[config.mk]
export PLATFORM = ihp-sg13g2
export DESIGN_NAME = sd_acq_echo_sched
export DESIGN_NICKNAME = d
export VERILOG_FILES = /design/src/rtl/sd_acq_echo_sched.sv
export SDC_FILE = /design/constraint.sdc
export NUM_CORES = 1
export LEC_CHECK = 0
export BUFFER_PORTS_ARGS = -buffer_cell sg13g2_buf_2
export CORE_ASPECT_RATIO = 1.5
export CORE_MARGIN = 20
export CORE_UTILIZATION = 35
export CTS_CLUSTER_DIAMETER = 60
export DETAILED_ROUTE_END_ITERATION = 16
export GPL_ROUTABILITY_DRIVEN = 0
export MAX_ROUTING_LAYER = Metal4
export PLACE_DENSITY = 0.6
export SYNTH_ARGS = -nofsm -noshare
export SYNTH_HDL_FRONTEND = slang
export SYNTH_SLANG_ARGS = --single-unit
[constraint.sdc]
create_clock -name clk_sys -period 3.7 [get_ports clk_sys]
set_clock_uncertainty 0.1 [all_clocks]
set_input_delay 0.555 -clock clk_sys [delete_from_list [all_inputs] [get_ports clk_sys]]
set_output_delay 0.555 -clock clk_sys [all_outputs]
set_load 0.02 [all_outputs]
[src/rtl/sd_acq_echo_sched.sv]
// sd_acq_echo_sched: CPMG spin-echo acquisition window sequencer; optional ARMED watchdog enabled by macro ACQ_TIMEOUT_EN
module sd_acq_echo_sched #(
    parameter int CNT_W   = 16,
    parameter int ECHO_W  = 12,
    parameter int TMO_CYC = 1000000
) (
    input  logic              clk_sys,
    input  logic              rst,
    input  logic              cfg_load,
    input  logic [3:0]        cfg_sel,
    input  logic [CNT_W-1:0]  cfg_data,
    input  logic              start,
    input  logic              echo_trig,
    input  logic              abort,
    output logic              acq_en,
    output logic [ECHO_W-1:0] echo_idx,
    output logic              busy,
    output logic              done,
`ifdef ACQ_TIMEOUT_EN
    output logic              tmo_err,
`endif
    output logic              ovr_err
);
    typedef enum logic [1:0] {IDLE, ARMED, DELAY, OPEN} state_t;

    state_t            state_q, state_d;
    logic [CNT_W-1:0]  cnt_q, cnt_d;
    logic [CNT_W-1:0]  delay_q, delay_d;
    logic [CNT_W-1:0]  window_q, window_d;
    logic [ECHO_W-1:0] echo_num_q, echo_num_d;
    logic              long_q, long_d;
    logic [ECHO_W-1:0] echo_idx_q, echo_idx_d;
    logic              acq_en_q, acq_en_d;
    logic              done_q, done_d;
    logic              ovr_q, ovr_d;
    logic [CNT_W-1:0]  win_eff;
    logic              last_echo;
    state_t            go_state;
    logic [CNT_W-1:0]  go_cnt;

`ifdef ACQ_TIMEOUT_EN
    localparam int WD_W = $clog2(TMO_CYC + 1);
    logic [WD_W-1:0]   wd_q, wd_d;
    logic              tmo_q, tmo_d;
`else
    // watchdog limit has no effect without the timeout feature
    localparam int unused_tmo_cyc = TMO_CYC;
`endif

    // a zero window still opens for one cycle
    assign win_eff   = (window_q == '0) ? CNT_W'(1) : window_q;
    // the echo currently being acquired is the last of the train
    assign last_echo = (echo_idx_q == echo_num_q - ECHO_W'(1));
    // a trig either starts the delay countdown or, with no delay, opens the window at once
    assign go_state  = (delay_q == '0) ? OPEN : DELAY;
    assign go_cnt    = (delay_q == '0) ? win_eff : delay_q;

    // next-state, config bank and counter update
    always_comb begin
        state_d    = state_q;
        cnt_d      = cnt_q;
        delay_d    = delay_q;
        window_d   = window_q;
        echo_num_d = echo_num_q;
        long_d     = long_q;
        echo_idx_d = echo_idx_q;
        ovr_d      = ovr_q;
        done_d     = 1'b0;
`ifdef ACQ_TIMEOUT_EN
        wd_d       = '0;
        tmo_d      = tmo_q;
`endif
        if (cfg_load && state_q == IDLE) begin
            delay_d    = (cfg_sel == 4'd0) ? cfg_data : delay_q;
            window_d   = (cfg_sel == 4'd1) ? cfg_data : window_q;
            echo_num_d = (cfg_sel == 4'd2) ? cfg_data[ECHO_W-1:0] : echo_num_q;
            long_d     = (cfg_sel == 4'd3) ? cfg_data[0] : long_q;
        end
        if (abort) begin
            state_d    = IDLE;
            echo_idx_d = '0;
        end else begin
            case (state_q)
                IDLE: begin
                    if (start && echo_num_q == '0) begin
                        done_d = 1'b1;
                    end else if (start) begin
                        state_d    = ARMED;
                        echo_idx_d = '0;
                        ovr_d      = 1'b0;
`ifdef ACQ_TIMEOUT_EN
                        tmo_d      = 1'b0;
`endif
                    end
                end
                ARMED: begin
                    if (echo_trig) begin
                        state_d = go_state;
                        cnt_d   = go_cnt;
                    end
`ifdef ACQ_TIMEOUT_EN
                    else if (wd_q == WD_W'(TMO_CYC - 1)) begin
                        state_d = IDLE;
                        tmo_d   = 1'b1;
                    end else begin
                        wd_d = wd_q + 1'b1;
                    end
`endif
                end
                DELAY: begin
                    ovr_d = ovr_q | echo_trig;
                    if (cnt_q <= CNT_W'(1)) begin
                        state_d = OPEN;
                        cnt_d   = win_eff;
                    end else begin
                        cnt_d = cnt_q - 1'b1;
                    end
                end
                default: begin
                    if (long_q && !last_echo) begin
                        if (echo_trig) begin
                            echo_idx_d = echo_idx_q + 1'b1;
                            state_d    = go_state;
                            cnt_d      = go_cnt;
                        end
                    end else begin
                        ovr_d = ovr_q | echo_trig;
                        if (cnt_q <= CNT_W'(1)) begin
                            echo_idx_d = echo_idx_q + 1'b1;
                            state_d    = last_echo ? IDLE : ARMED;
                            done_d     = last_echo;
                        end else begin
                            cnt_d = cnt_q - 1'b1;
                        end
                    end
                end
            endcase
        end
        acq_en_d = (state_d == OPEN);
    end

    // state and output registers
    always_ff @(posedge clk_sys) begin
        if (rst) begin
            state_q    <= IDLE;
            cnt_q      <= '0;
            delay_q    <= '0;
            window_q   <= CNT_W'(16);
            echo_num_q <= ECHO_W'(1);
            long_q     <= 1'b0;
            echo_idx_q <= '0;
            acq_en_q   <= 1'b0;
            done_q     <= 1'b0;
            ovr_q      <= 1'b0;
`ifdef ACQ_TIMEOUT_EN
            wd_q       <= '0;
            tmo_q      <= 1'b0;
`endif
        end else begin
            state_q    <= state_d;
            cnt_q      <= cnt_d;
            delay_q    <= delay_d;
            window_q   <= window_d;
            echo_num_q <= echo_num_d;
            long_q     <= long_d;
            echo_idx_q <= echo_idx_d;
            acq_en_q   <= acq_en_d;
            done_q     <= done_d;
            ovr_q      <= ovr_d;
`ifdef ACQ_TIMEOUT_EN
            wd_q       <= wd_d;
            tmo_q      <= tmo_d;
`endif
        end
    end

    assign acq_en   = acq_en_q;
    assign echo_idx = echo_idx_q;
    assign busy     = (state_q != IDLE);
    assign done     = done_q;
    assign ovr_err  = ovr_q;
`ifdef ACQ_TIMEOUT_EN
    assign tmo_err  = tmo_q;
`endif
endmodule
# Word-level counts from Yosys, hierarchy flattened

Cells that the tools add are included.

Bits in registers: 78
Latch bits: 0
Bits in writable memories: 0
Memory bits (read-only): 0
Input port bits: 26
Output and inout bits: 16
Logic and storage cells: 82
Memories kept: 0

$add $sub $neg: 3
Multiply operators: 0
Div/mod/pow operators: 0
Magnitude comparators: 1
Equality and inequality tests: 12
Shift operators: 0
Multiplexer cells: 31
Bitwise operators: 5
Reduce and logical (&&, ||, !) cells: 20

Operators with widths:

| kind                  | number |
|---|---|
| $mux 16               | 6 |
| $mux 12               | 5 |
| $pmux 16 s3           | 1 |
| $logic_not 16->1      | 2 |
| $pmux 12 s2           | 1 |
| $le 16x1->1 const B   | 1 |
| $sub 16x1->16 const B | 1 |
| $mux 2                | 7 |
| $add 12x1->12 const B | 1 |
| $eq 12x12->1          | 1 |
| $logic_not 12->1      | 1 |
| $sub 12x1->12 const B | 1 |
| $reduce_and 5->1      | 2 |
| $eq 4x2->1 const B    | 2 |
| $mux 1                | 8 |
| $reduce_and 2->1      | 4 |
| $pmux 2 s3            | 1 |
| $eq 2x2->1 const B    | 2 |
| $eq 4x1->1 const B    | 1 |
| $logic_not 4->1       | 1 |
| $ne 2x2->1 const B    | 2 |
| $ne 4x1->1 const B    | 1 |
| $not 1->1             | 4 |
| $reduce_or 2->1       | 2 |
| 12 further kinds      | 14 |

# Longest topological paths before layout

Gate-level depths: netlist of the first run.

Depth after elaboration: 8
Depth in mapped cells: 12
Mapped depth without buffers: 9

# Worst setup path after synthesis of the first run

Ideal clock, no wire load.

Path kind: register -> register
Start point: reg echo_num_q[0]
End point: reg echo_idx_q[10], in the netlist echo_idx[10]
Library setup time: 118 ps
Arrival: 1889 ps
Path slack: 1593 ps
Cell stages (with the launch flop): 13
Buffers on the path: 3
Clock period less this slack: 2107 ps
Path through: dfrbpq_1 buf_8 nor4_2 a21oi_1 or4_1 a221oi_1 a21o_1 buf_8 mux2_2 buf_8 nor3_1 and2_1 mux2_1

Word-level cells in the longest chain between the ends: 6
Elaborated cells on any way between the ends: 12

RTL lines:

| element                                                   | line | text |
|---|---|---|
| start, declared                                           | 30   | `logic [ECHO_W-1:0] echo_num_q, echo_num_d;` |
| start signal, assigned                                    | 164  | `echo_num_q <= echo_num_d;` |
| $sub 12x1->12                                             | 53   | `assign last_echo = (echo_idx_q == echo_num_q - ECHO_W'(1));` |
| $eq 12x12->1                                              | 53   |  |
| $logic_not 1->1                                           | 120  | `if (long_q && !last_echo) begin` |
| $logic_and 1x1->1                                         | 120  |  |
| $ne 3x3->1 (no line) (tied with other cells)              | --   |  |
| $reduce_and 5->1 (no line) or $pmux 12 s2 (tied branches) | --   |  |
| end signal, assigned                                      | 166  | `echo_idx_q <= echo_idx_d;` |
| end, declared                                             | 32   | `logic [ECHO_W-1:0] echo_idx_q, echo_idx_d;` |

Parallel ways exist; a longest one is shown, timed or not.
A chain may end at the register's enable or synchronous reset.

# Final worst setup path of the first run

Start point: reg echo_num_q[1]
End point: reg cnt_q[1]

Word-level cells in the longest chain between the ends: 6
Elaborated cells on any way between the ends: 8

RTL lines:

| element                                                   | line | text |
|---|---|---|
| $sub 12x1->12 *                                           | 53   |  |
| $eq 12x12->1 *                                            | 53   |  |
| $logic_not 1->1 *                                         | 120  |  |
| $logic_and 1x1->1 *                                       | 120  |  |
| $ne 4x1->1 (no line) or $mux 16 (tied branches)           | --   |  |
| $reduce_and 3->1 (no line) or $pmux 16 s3 (tied branches) | --   |  |
| end signal, assigned                                      | 161  | `cnt_q <= cnt_d;` |
| end, declared                                             | 27   | `logic [CNT_W-1:0] cnt_q, cnt_d;` |

Every way passes the cells marked *; elsewhere a longest branch is shown, timed or not.

==> qor.log, run 1 <==
[clock_tree] total clock buffers created by CTS 17
[sta] Post-Route Setup TNS 0 ps
[critical_path] number of cells on the worst reg-to-reg path 10
[critical_path] startpoint type of the worst setup path flip-flop
[floorplan] Die Height 239.2 um
[critical_path] worst setup slack for register-to-register paths 1140 ps
[logic_synthesis] FF+latch count, synth 78
[placed_design] instance count after placement with tap cells included 768
[sta] worst hold slack 202.4 ps
[placed_design] count of buffers inserted at the top-level ports 41
[status] violated checks max-fanout violations
[sta] upper clock frequency limit 0.3912 GHz
[logic_synthesis] Ys Warns 1
[clock_tree] cts-stage hold buffer count 0
[drt] number of DRC violations after detailed-routing iteration 0 378
[critical_path] worst setup path startpoint echo_num_q[1]
[sta] final critical-path setup slack 1144 ps
[global_routing] global route total overflow 0
[sta] final setup vio count 0
[sta] share of the cycle needed by the critical path after routing 69.09%
[global_routing] antenna violations before repair 0
[logic_synthesis] post-synthesis instance area 9255 um2
[floorplan] TAP cells 0
[sta] measured slew at the worst slew-check pin 487.2 ps
[critical_path] largest fanout of any net on the critical path 8
[logic_synthesis] area share of the largest cell type after synthesis 41.29%
[drt] routed length per instance 26.88 um
[floorplan] num rows 51
[critical_path] end of the worst register-to-register path cnt_q[1]
[final_layout] Non-Filler Instances 787
[final_layout] Antenna Cells 0
[clock_tree] root buf cell buf_8
[status] status finished, violations left
[placed_design] DP Area 10040 um2
[clock_tree] deepest level of the CTS H-tree 4
[placed_design] HPWL Detailed 17130 um
[final_layout] Seq. cell area 3821 um2
[drt] DR vias 5025
[final_layout] post-route cell area 10800 um2
[logic_synthesis] number of distinct standard cells referenced by the synthesized netlist 38
[drt] post-route ant nets 0
[clock_tree] post-CTS setup buffer count 0
[sta] number of failing hold endpoints at the final stage 0
[logic_synthesis] proportion of synthesized chip area in sequential cells 41.29%
[floorplan] core footprint 25540 um2
[floorplan] die outline width 172.8 um
[power_and_ir_drop] Static Leak 961.3 nW
[critical_path] worst reg2reg startpoint echo_num_q[1]
[global_routing] wire length of the first global-routing pass 32690 um
[power_and_ir_drop] power per cell area 214.3 nW/um2
[critical_path] critical path capture point cnt_q[1]
[logic_synthesis] gate count of the mapped netlist 654
[placed_design] worst setup slack before clock tree synthesis 1190 ps
[global_routing] maximum number of pins on one net before global-route repair 17
[clock_tree] clock slew at the register clock pins of the worst setup and hold paths 30 ps
[critical_path] worst endpoint data arrival time 2610 ps
[final_layout] total number of nets in the final design 813
[worst_hold_path] critical hold path startpoint ovr_err
[floorplan] area of the die 41320 um2
[logic_synthesis] cell taking the most area after synthesis dfrbpq_1
[drt] Post-route DRC 0
[drt] Routed Wire Length 21160 um
[critical_path] CP cell instances nor4_2 -> nand4_1 -> xnor2_1 -> nor4_2 -> a21o_1 -> buf_1 -> a221oi_1 -> nor3_1 -> a21o_1 -> a221oi_1
[critical_path] critical path capture point type flip-flop
[final_layout] area growth from synthesis to layout 16.72%
[global_routing] GRT Total Usage 9.658%
[critical_path] CP peak stage delay 350 ps
[clock_tree] worst-case clock buffer depth 2
[clock_tree] clock sink total 78
[clock_tree] TritonCTS clock tree done
[final_layout] layout cell share with drive strength beyond 1 9.530%
[drt] first-pass detailed-route iteration total 5
[critical_path] slowest stage cell on the critical path nand4_1
[drt] post-detailed-route via-to-cell ratio 6.385
[clock_tree] clock insertion delay at the later pin of the skew report 300 ps
[sta] Slew Limit Fails 0
[sta] final period demand of the worst path 2556 ps
[floorplan] boundary pin count 42
[floorplan] initial cell density of the core 36.24%
[sta] RSZ-0062 raised after global routing false
[job] number of max-capacitance violations reported 0
[critical_path] category of the most critical setup path reg -> reg
[power_and_ir_drop] IR drop worst, VDD 4.190 mV
[final_layout] filler cell count 1620
[sta] max_slew headroom 80.57%
[worst_hold_path] path class of the lowest-slack min-delay path reg -> reg
[clock_tree] post_cts resized 0
[logic_synthesis] top cells by area in the synthesized netlist dfrbpq_1 (41%), nand2_1 (10%), a21oi_1 (7.3%), o21ai_1 (4.8%), a221oi_1 (4.4%)
[sta] pins over their fanout limit 1
[final_layout] multi-input gate area in the final layout 4828 um2
[logic_synthesis] average cell area after synthesis 14.15 um2
[global_routing] via count of the first global-routing pass 4739
[critical_path] Data required, critical path 3760 ps
cell usage in the layout (no fill, tap or decap), types with 10 or more instances in the layout:
cell type / netlist / routed
nand2_1: 127 / 127
dfrbpq_1: 78 / 78
tiehi: 1 / 78
a21oi_1: 74 / 74
o21ai_1: 49 / 49
buf_2: 2 / 41
buf_1: 33 / 40
nor2_1: 32 / 32
inv_1: 27 / 29
and2_1: 29 / 29
a221oi_1: 28 / 28
nor3_1: 27 / 27
nand3_1: 17 / 17
buf_16: 0 / 16
xnor2_1: 12 / 12
nor2b_1: 12 / 12
nand2b_1: 12 / 12
nor4_1: 11 / 11
nand4_1: 10 / 10
worst min path at each step:
stage	endpoint	slack, ps	cells past startpoint
finish	ovr_err	200	2
CTS	window_q[0]	210	2
detailed placement	window_q[0]	200	2
global route	ovr_err	220	2
floorplan	window_q[0]	180	2
global placement	window_q[0]	190	2
state kept, by name, summed over array words and instances (netlist names), 2 cells and up:
signal / flops
cnt_q: 16
window_q: 16
echo_num_q: 12
delay_q: 16
echo_idx: 12
state_q: 2
worst max-delay path, delay by kind of cell (launching register included):
kind / cells / cell delay (ps)
AND/OR/NAND/NOR: 4 / 1020
XOR/XNOR: 1 / 210
flip-flops: 1 / 220
buffers and inverters: 1 / 230
AO/OA/AOI/OAI: 4 / 630
through the flow:
step                      total power, mW  util [%]
after detailed placement            1.393     39.32
after global placement              1.390     39.32
after floorplan                     1.337         -
after CTS                           2.326     42.30
final                               2.315     42.30
after global routing                2.389     42.30
cells by family (layout without fill, tap and decap cells):
family / count (synthesis) / after routing / share of synthesized area, %
other: 1 / 78 / 0.07842
XOR/XNOR: 20 / 20 / 3.137
AND/OR/NAND/NOR: 304 / 304 / 28.13
flip-flops: 78 / 78 / 41.29
AO/OA/AOI/OAI: 165 / 165 / 18.25
multiplexers: 13 / 13 / 2.647
buffers and inverters: 73 / 129 / 6.470
routing by layer:
layer	routed length, um	global-route usage [%]	vias to the layer above	part of all wire (%)
Metal3	7855	9.271	260	37
Metal4	1677	0.4578	0	7.9
Metal2	11630	19.33	2249	55
Metal1	-	-	2516	-
Metal5	0	-	-	0
synthesized netlist by cell type:
library cell and count:
a21o_1 6, a21oi_1 74, a21oi_2 1, a221oi_1 28, a22oi_1 7, and2_1 29
and3_1 5, and4_1 1, buf_1 33, buf_2 2, buf_4 4, buf_8 5
dfrbpq_1 78, inv_1 27, inv_2 1, inv_4 1, mux2_1 8, mux2_2 5
nand2_1 127, nand2_2 3, nand2b_1 12, nand3_1 17, nand3b_1 3, nand4_1 10
nor2_1 32, nor2_2 3, nor2b_1 12, nor3_1 27, nor4_1 11, nor4_2 2
o21ai_1 49, or2_1 4, or3_1 4, or3_2 1, or4_1 1, tiehi 1
xnor2_1 12, xor2_1 8
layout make-up:
| class | instances | share of cell area [%] |
|---|---|---|
| Clock buffer | 17 | 6.937 |
| Clock inverter | 2 | 0.1008 |
| Inverter | 29 | 1.528 |
| Multi-Input combinational cell | 502 | 44.69 |
| Sequential cell | 78 | 35.37 |
| Tie cell | 78 | 5.240 |
| Timing Repair Buffer | 81 | 6.130 |
power breakdown:
part / switching (mW) / total (mW) / internal [mW]
Sequential: 0.0135 / 1.17 / 1.16
Clock: 0.276 / 0.925 / 0.648
Combinational: 0.138 / 0.217 / 0.0787
Total: 0.428 / 2.31 / 1.89
(Power assumes the default switching activity.)
==> inputs of run 2 (changes only) <==
clock period = 2.6 ns   (was 3.7 ns; I/O delays follow)
==> run 2 against run 1 <==
The flow still finishes with violations (max-fanout violations). Clock power grew 44%. Routed wire length grew 2.7%. Maximum frequency grew 5.3%. Largest cell class unchanged.
==> qor.log, run 2 (same netlist as run 1, synthesis figures left out) <==
[power_and_ir_drop] proportion of power drawn by flip-flops and latches 50.4% [-0.3 points]
[sta] number of failing hold endpoints at the final stage 0 [unchanged]
[clock_tree] TritonCTS clock tree done
[final_layout] Antenna Cells 0 [unchanged]
[drt] Post-route DRC 0 [unchanged]
[clock_tree] cts-stage hold buffer count 0 [unchanged]
[sta] Slew Limit Fails 0 [unchanged]
[sta] RSZ-0062 raised after global routing false
[global_routing] global route total overflow 0 [unchanged]
[floorplan] boundary pin count 42 [unchanged]
[sta] final critical-path setup slack 171.8 ps [-971.9 ps]
[sta] share of the cycle needed by the critical path after routing 93.39% [+24 points]
[power_and_ir_drop] Static Leak 959.1 nW [-0.23%]
[global_routing] maximum number of pins on one net before global-route repair 17 [unchanged]
[floorplan] core footprint 25540 um2 [unchanged]
[drt] post-detailed-route via-to-cell ratio 6.496 [+1.7%]
[floorplan] initial cell density of the core 36.24% [unchanged]
[clock_tree] clock slew at the register clock pins of the worst setup and hold paths 30 ps [about the same]
[drt] DR vias 5138 [+2.2%]
[critical_path] worst setup path startpoint echo_num_q[0]
[power_and_ir_drop] power per cell area 305.6 nW/um2 [+43%]
[placed_design] HPWL Detailed 17630 um [+2.9%]
[sta] Post-Route Setup TNS 0 ps [unchanged]
[power_and_ir_drop] IR drop worst, VDD 9.147 mV [+120%]
[final_layout] filler cell count 1630 [+0.62%]
[critical_path] largest fanout of any net on the critical path 8 [unchanged]
[drt] post-route ant nets 0 [unchanged]
[worst_hold_path] Worst Hold End delay_q[13]
[drt] number of DRC violations after detailed-routing iteration 0 367 [-2.9%]
[critical_path] startpoint type of the worst setup path flip-flop
[power_and_ir_drop] combinational cell fraction of total power 9.4% [about the same]
[critical_path] Data required, critical path 2680 ps [-1080 ps]
[placed_design] count of buffers inserted at the top-level ports 41 [unchanged]
[placed_design] worst setup slack before clock tree synthesis 121.5 ps [-1069 ps]
[floorplan] die outline width 172.8 um [unchanged]
[global_routing] wire length of the first global-routing pass 33750 um [+3.2%]
[floorplan] area of the die 41320 um2 [unchanged]
[sta] max_slew headroom 81.19% [+0.63 points]
[status] violated checks max-fanout violations
[critical_path] worst setup slack for register-to-register paths 170 ps [-970 ps]
[global_routing] via count of the first global-routing pass 4918 [+3.8%]
[clock_tree] clock insertion delay at the later pin of the skew report 300 ps [about the same]
[clock_tree] worst-case clock buffer depth 2 [unchanged]
[critical_path] category of the most critical setup path reg -> reg
[floorplan] num rows 51 [unchanged]
[sta] upper clock frequency limit 0.4118 GHz [+5.3%]
[final_layout] largest registers cnt_q x16, delay_q x16, window_q x16
[status] status finished, violations left
[clock_tree] root buf cell buf_8
[final_layout] multi-input gate area in the final layout 4828 um2 [unchanged]
[clock_tree] total clock buffers created by CTS 17 [unchanged]
[drt] routed length per instance 27.46 um [+2.2%]
[sta] measured slew at the worst slew-check pin 471.5 ps [-15.70 ps]
[final_layout] commonest non-fill, non-tap cells in the layout nand2_1 (127), dfrbpq_1 (78), tiehi (78), a21oi_1 (74), o21ai_1 (49)
[drt] WL Metal2 12180 um [+4.8%]
[drt] first-pass detailed-route iteration total 4 [-1]
[critical_path] number of cells on the worst reg-to-reg path 11 [+1]
[drt] Routed Wire Length 21720 um [+2.7%]
[worst_hold_path] cell count of the worst hold path 3 [+1]
[clock_tree] clock sink total 78 [unchanged]
[floorplan] TAP cells 0 [unchanged]
[final_layout] Seq. cell area 3821 um2 [unchanged]
[drt] DR WL Metal3 8045 um [+2.4%]
[sta] pins over their fanout limit 1 [unchanged]
[power_and_ir_drop] P_sw 624.5 uW [+46%]
[power_and_ir_drop] net switching fraction of the power 18.86% [+0.37 points]
[power_and_ir_drop] Cell Int Power 2.686 mW [+42%]
[final_layout] total number of nets in the final design 817 [+0.49%]
[worst_hold_path] critical hold path startpoint cfg_data[13]
[job] number of max-capacitance violations reported 0 [unchanged]
[final_layout] most common cell after layout, fill and taps aside nand2_1
[sta] final setup vio count 0 [unchanged]
[critical_path] worst endpoint data arrival time 2510 ps [-100 ps]
[critical_path] worst reg2reg startpoint echo_num_q[0]
[final_layout] area growth from synthesis to layout 17.08%
[critical_path] critical path capture point type flip-flop
[floorplan] Die Height 239.2 um [unchanged]
[worst_hold_path] path class of the lowest-slack min-delay path in -> reg
[global_routing] GRT Total Usage 10.03% [+0.37 points]
[clock_tree] deepest level of the CTS H-tree 4 [unchanged]
[final_layout] layout cell share with drive strength beyond 1 9.735% [+0.20 points]
[power_and_ir_drop] clock network fraction of total power 40.1% [about the same]
[drt] WL Metal4 1496 um [-11%]
[global_routing] antenna violations before repair 0 [unchanged]
[sta] final period demand of the worst path 2428 ps [-128.1 ps]
[critical_path] end of the worst register-to-register path acq_en
==> run 2: changes by cell type in the layout (fill, tap and decap cells not counted), sizes merged <==
cell  delta
buf      +4
==> run 2: metrics by stage <==
| stage | instance area (um2) | utilization [%] | std cells | power (mW) | hold WS, ps |
|---|---|---|---|---|---|
| floorplan | 9814 | - | 731 | 1.903 | 175.5 |
| global placement | 10070 | 39.41 | 771 | 1.984 | 205.9 |
| detailed placement | 10070 | 39.41 | 771 | 1.988 | 207.4 |
| CTS | 10830 | 42.39 | 790 | 3.330 | 153.3 |
| global route | 10840 | 42.43 | 791 | 3.423 | 163.5 |
| finish | 10840 | 42.43 | 791 | 3.311 | 172.4 |
==> run 2: what timing repair did <==
action                                  4_1_cts  5_1_grt
endpoints found under the setup margin        0        9
gates resized for setup                       0        0
setup buffers                                 0        1
==> run 2: power groups by stage <==
stage          combinational [mW]  clock (mW)  sequential [mW]
2_1_floorplan               0.228           0             1.67
3_3_place_gp                0.301           0             1.68
3_5_place_dp                0.304           0             1.68
4_1_cts                     0.305        1.36             1.67
5_1_grt                     0.348        1.40             1.67
6_report                    0.313        1.33             1.67
==> run 2: how the worst max path moves through the flow <==
stage,end,cells past startpoint
after detailed placement,cnt_q[7],10
after CTS,cnt_q[7],10
after global placement,state_q[0],11
after global routing,cnt_q[7],10
final,acq_en,11
after floorplan,echo_idx[10],12
==> run 2: routing by layer <==
layer   vias up  GRT usage, %  share of wire (%)
Metal3      220         9.418                 37
Metal5        -             -                  0
Metal4        0        0.3939                6.9
Metal1     2540             -                  -
Metal2     2378         20.42                 56
==> run 2: layout make-up <==
type	instances	area share, %
Clock buffer	17	6.916
Clock inverter	2	0.1005
Timing Repair Buffer	85	6.413
Inverter	29	1.524
Sequential cell	78	35.26
Tie cell	78	5.224
Multi-Input combinational cell	502	44.56
==> run 2: worst max-delay path, cell delays in order (launching register included) <==
cell	delay [ps]
dfrbpq_1	220
nor4_2	300
nand4_1	290
xnor2_1	190
nor4_2	180
a21o_1	180
buf_1	180
buf_1	180
and2_1	170
nor3_1	60
o21ai_1	130
and3_1	140
==> inputs of run 3 (changes only) <==
BUFFER_PORTS_ARGS = -buffer_cell sg13g2_buf_4   (was -buffer_cell sg13g2_buf_2)
CTS_CLUSTER_DIAMETER = 40   (was 60)
==> run 3 against run 2 <==
The flow still finishes with violations (max-fanout violations). Worst setup slack lost 45 ps. Cell count did not move. Sequential power is essentially flat. Combinational power increased by 2%. Critical path depth shrank 1. First-iteration DRC count grew 6.0%. Core utilization rose by 0.87 points. Die area did not move. Maximum frequency shrank 1.8%. Power fell by 0.33%. Count of clock-buffer cells in the layout did not move. Non-clock buffer count is the same. Critical endpoint is now echo_idx[10].
==> qor.log, run 3 (same netlist as run 1, synthesis figures left out) <==
[sta] worst hold slack 162.0 ps [-10.41 ps]
[sta] number of failing hold endpoints at the final stage 0 [unchanged]
[sta] final period demand of the worst path 2473 ps [+44.55 ps]
[drt] first-pass detailed-route iteration total 5 [+1]
[final_layout] Non-Filler Instances 791 [unchanged]
[floorplan] area of the die 41320 um2 [unchanged]
[global_routing] wire length of the first global-routing pass 33520 um [-0.68%]
[clock_tree] TritonCTS clock tree done
[power_and_ir_drop] proportion of power drawn by flip-flops and latches 50.6% [+0.2 points]
[final_layout] Antenna Cells 0 [unchanged]
[worst_hold_path] cell count of the worst hold path 3 [unchanged]
[global_routing] GRT Total Usage 9.921% [-0.11 points]
[critical_path] worst reg2reg startpoint echo_num_q[1]
[worst_hold_path] critical hold path startpoint cfg_data[13]
[final_layout] layout cell share with drive strength beyond 1 9.735% [unchanged]
[worst_hold_path] Worst Hold End delay_q[13]
[sta] upper clock frequency limit 0.4044 GHz [-1.8%]
[global_routing] antenna violations before repair 0 [unchanged]
[status] status finished, violations left
[job] number of max-capacitance violations reported 0 [unchanged]
[worst_hold_path] path class of the lowest-slack min-delay path in -> reg
[floorplan] die outline width 172.8 um [unchanged]
[power_and_ir_drop] combinational cell fraction of total power 9.7% [+0.3 points]
[critical_path] number of cells on the worst reg-to-reg path 10 [-1]
[clock_tree] cts-stage hold buffer count 0 [unchanged]
[drt] Routed Wire Length 21460 um [-1.2%]
[critical_path] Data required, critical path 2680 ps [about the same]
[sta] share of the cycle needed by the critical path after routing 95.11% [+1.7 points]
[critical_path] category of the most critical setup path reg -> reg
[drt] DR vias 5018 [-2.3%]
[critical_path] worst endpoint data arrival time 2550 ps [+40 ps]
[placed_design] worst setup slack before clock tree synthesis 153.4 ps [+31.90 ps]
[sta] max_slew headroom 79.14% [-2.1 points]
[floorplan] TAP cells 0 [unchanged]
[floorplan] initial cell density of the core 36.24% [unchanged]
[clock_tree] deepest level of the CTS H-tree 4 [unchanged]
[floorplan] boundary pin count 42 [unchanged]
[drt] post-route ant nets 0 [unchanged]
[floorplan] core footprint 25540 um2 [unchanged]
[power_and_ir_drop] Static Leak 950.6 nW [-0.89%]
[sta] Post-Route Setup TNS 0 ps [unchanged]
[power_and_ir_drop] Cell Int Power 2.694 mW [+0.29%]
[clock_tree] clock slew at the register clock pins of the worst setup and hold paths 30 ps [about the same]
[critical_path] startpoint type of the worst setup path flip-flop
[global_routing] global route total overflow 0 [unchanged]
[floorplan] num rows 51 [unchanged]
[final_layout] area growth from synthesis to layout 19.49%
[critical_path] largest fanout of any net on the critical path 8 [unchanged]
[final_layout] most common cell after layout, fill and taps aside nand2_1
[final_layout] commonest non-fill, non-tap cells in the layout nand2_1 (127), dfrbpq_1 (78), tiehi (78), a21oi_1 (74), o21ai_1 (49)
[drt] routed length per instance 27.12 um [-1.2%]
[clock_tree] root buf cell buf_8
[sta] final setup vio count 0 [unchanged]
[clock_tree] clock sink total 78 [unchanged]
[critical_path] critical path capture point type flip-flop
[global_routing] maximum number of pins on one net before global-route repair 17 [unchanged]
[sta] final critical-path setup slack 127.2 ps [-44.55 ps]
[critical_path] end of the worst register-to-register path echo_idx[10]
[clock_tree] clock insertion delay at the later pin of the skew report 300 ps [about the same]
[drt] Post-route DRC 0 [unchanged]
[sta] measured slew at the worst slew-check pin 523.2 ps [+51.64 ps]
[power_and_ir_drop] clock network fraction of total power 39.7% [-0.4 points]
[power_and_ir_drop] IR drop worst, VDD 6.898 mV [-25%]
[final_layout] largest registers cnt_q x16, delay_q x16, window_q x16
[power_and_ir_drop] power per cell area 298.5 nW/um2 [-2.3%]
[clock_tree] worst-case clock buffer depth 2 [unchanged]
[power_and_ir_drop] net switching fraction of the power 18.35% [-0.50 points]
[sta] Slew Limit Fails 0 [unchanged]
[placed_design] instance count after placement with tap cells included 772 [+0.13%]
[clock_tree] total clock buffers created by CTS 17 [unchanged]
[sta] RSZ-0062 raised after global routing false
[power_and_ir_drop] P_sw 605.8 uW [-3.0%]
[clock_tree] post_cts resized 0 [unchanged]
[critical_path] worst setup slack for register-to-register paths 130 ps [-40 ps]
[drt] post-detailed-route via-to-cell ratio 6.344 [-2.3%]
[global_routing] via count of the first global-routing pass 4893 [-0.51%]
[drt] number of DRC violations after detailed-routing iteration 0 389 [+6.0%]
[clock_tree] post-CTS setup buffer count 0 [unchanged]
[final_layout] filler cell count 1623 [-0.43%]
[sta] pins over their fanout limit 1 [unchanged]
[placed_design] count of buffers inserted at the top-level ports 41 [unchanged]
[placed_design] HPWL Detailed 17610 um [about the same]
[final_layout] total number of nets in the final design 817 [unchanged]
[status] violated checks max-fanout violations
[floorplan] Die Height 239.2 um [unchanged]
[run 3: worst max path at each step]
| stage | end | cells past startpoint | slack, ps | from |
|---|---|---|---|---|
| after global placement | echo_idx[10] | 10 | 240 | echo_num_q[0] |
| after floorplan | echo_idx[10] | 12 | 490 | echo_num_q[0] |
| after global routing | echo_idx[10] | 10 | 7 | echo_num_q[1] |
| after CTS | echo_idx[10] | 10 | 160 | echo_num_q[0] |
| after detailed placement | echo_idx[7] | 10 | 150 | echo_num_q[0] |
| final | echo_idx[10] | 10 | 130 | echo_num_q[1] |
[run 3: final cells by class]
| type | instances | area (um2) | area share (%) |
|---|---|---|---|
| inverters | 29 | 165.1 | 1.493 |
| clock buffers | 17 | 749.3 | 6.776 |
| tie cells | 78 | 566.1 | 5.119 |
| clock inverters | 2 | 10.89 | 0.09844 |
| flip-flops and latches | 78 | 3821 | 34.55 |
| multi-input cells | 502 | 4828 | 43.66 |
| repair buffers | 85 | 918.1 | 8.302 |
[run 3: power by group through the flow]
stage	Combinational (mW)	Clock (mW)	Sequential, mW
global placement	0.309	0	1.68
finish	0.320	1.31	1.67
detailed placement	0.312	0	1.68
floorplan	0.228	0	1.67
CTS	0.315	1.34	1.67
global route	0.354	1.38	1.67
[run 3: worst max-delay path: stages, from the launching register on]
cell and delay (ps):
dfrbpq_1 210, nor4_2 300, a21oi_1 170, or4_1 230, a221oi_1 280, a21o_1 270
mux2_2 240, buf_1 160, nor3_1 160, and2_1 130, mux2_1 90
[run 3: stage by stage]
step	instance area [um2]	power, mW	utilization [%]
after detailed placement	10300	1.997	40.32
after global routing	11060	3.408	43.30
final	11060	3.301	43.30
after global placement	10300	1.993	40.32
after floorplan	9814	1.903	-
after CTS	11060	3.323	43.30
[run 3: layer usage]
metal	wire (um)	GRT usage, %	vias up	share of wire, %
Metal3	7854	9.323	207	37
Metal5	0	-	-	0
Metal2	12280	20.41	2283	57
Metal1	-	-	2528	-
Metal4	1321	0.1703	0	6.2
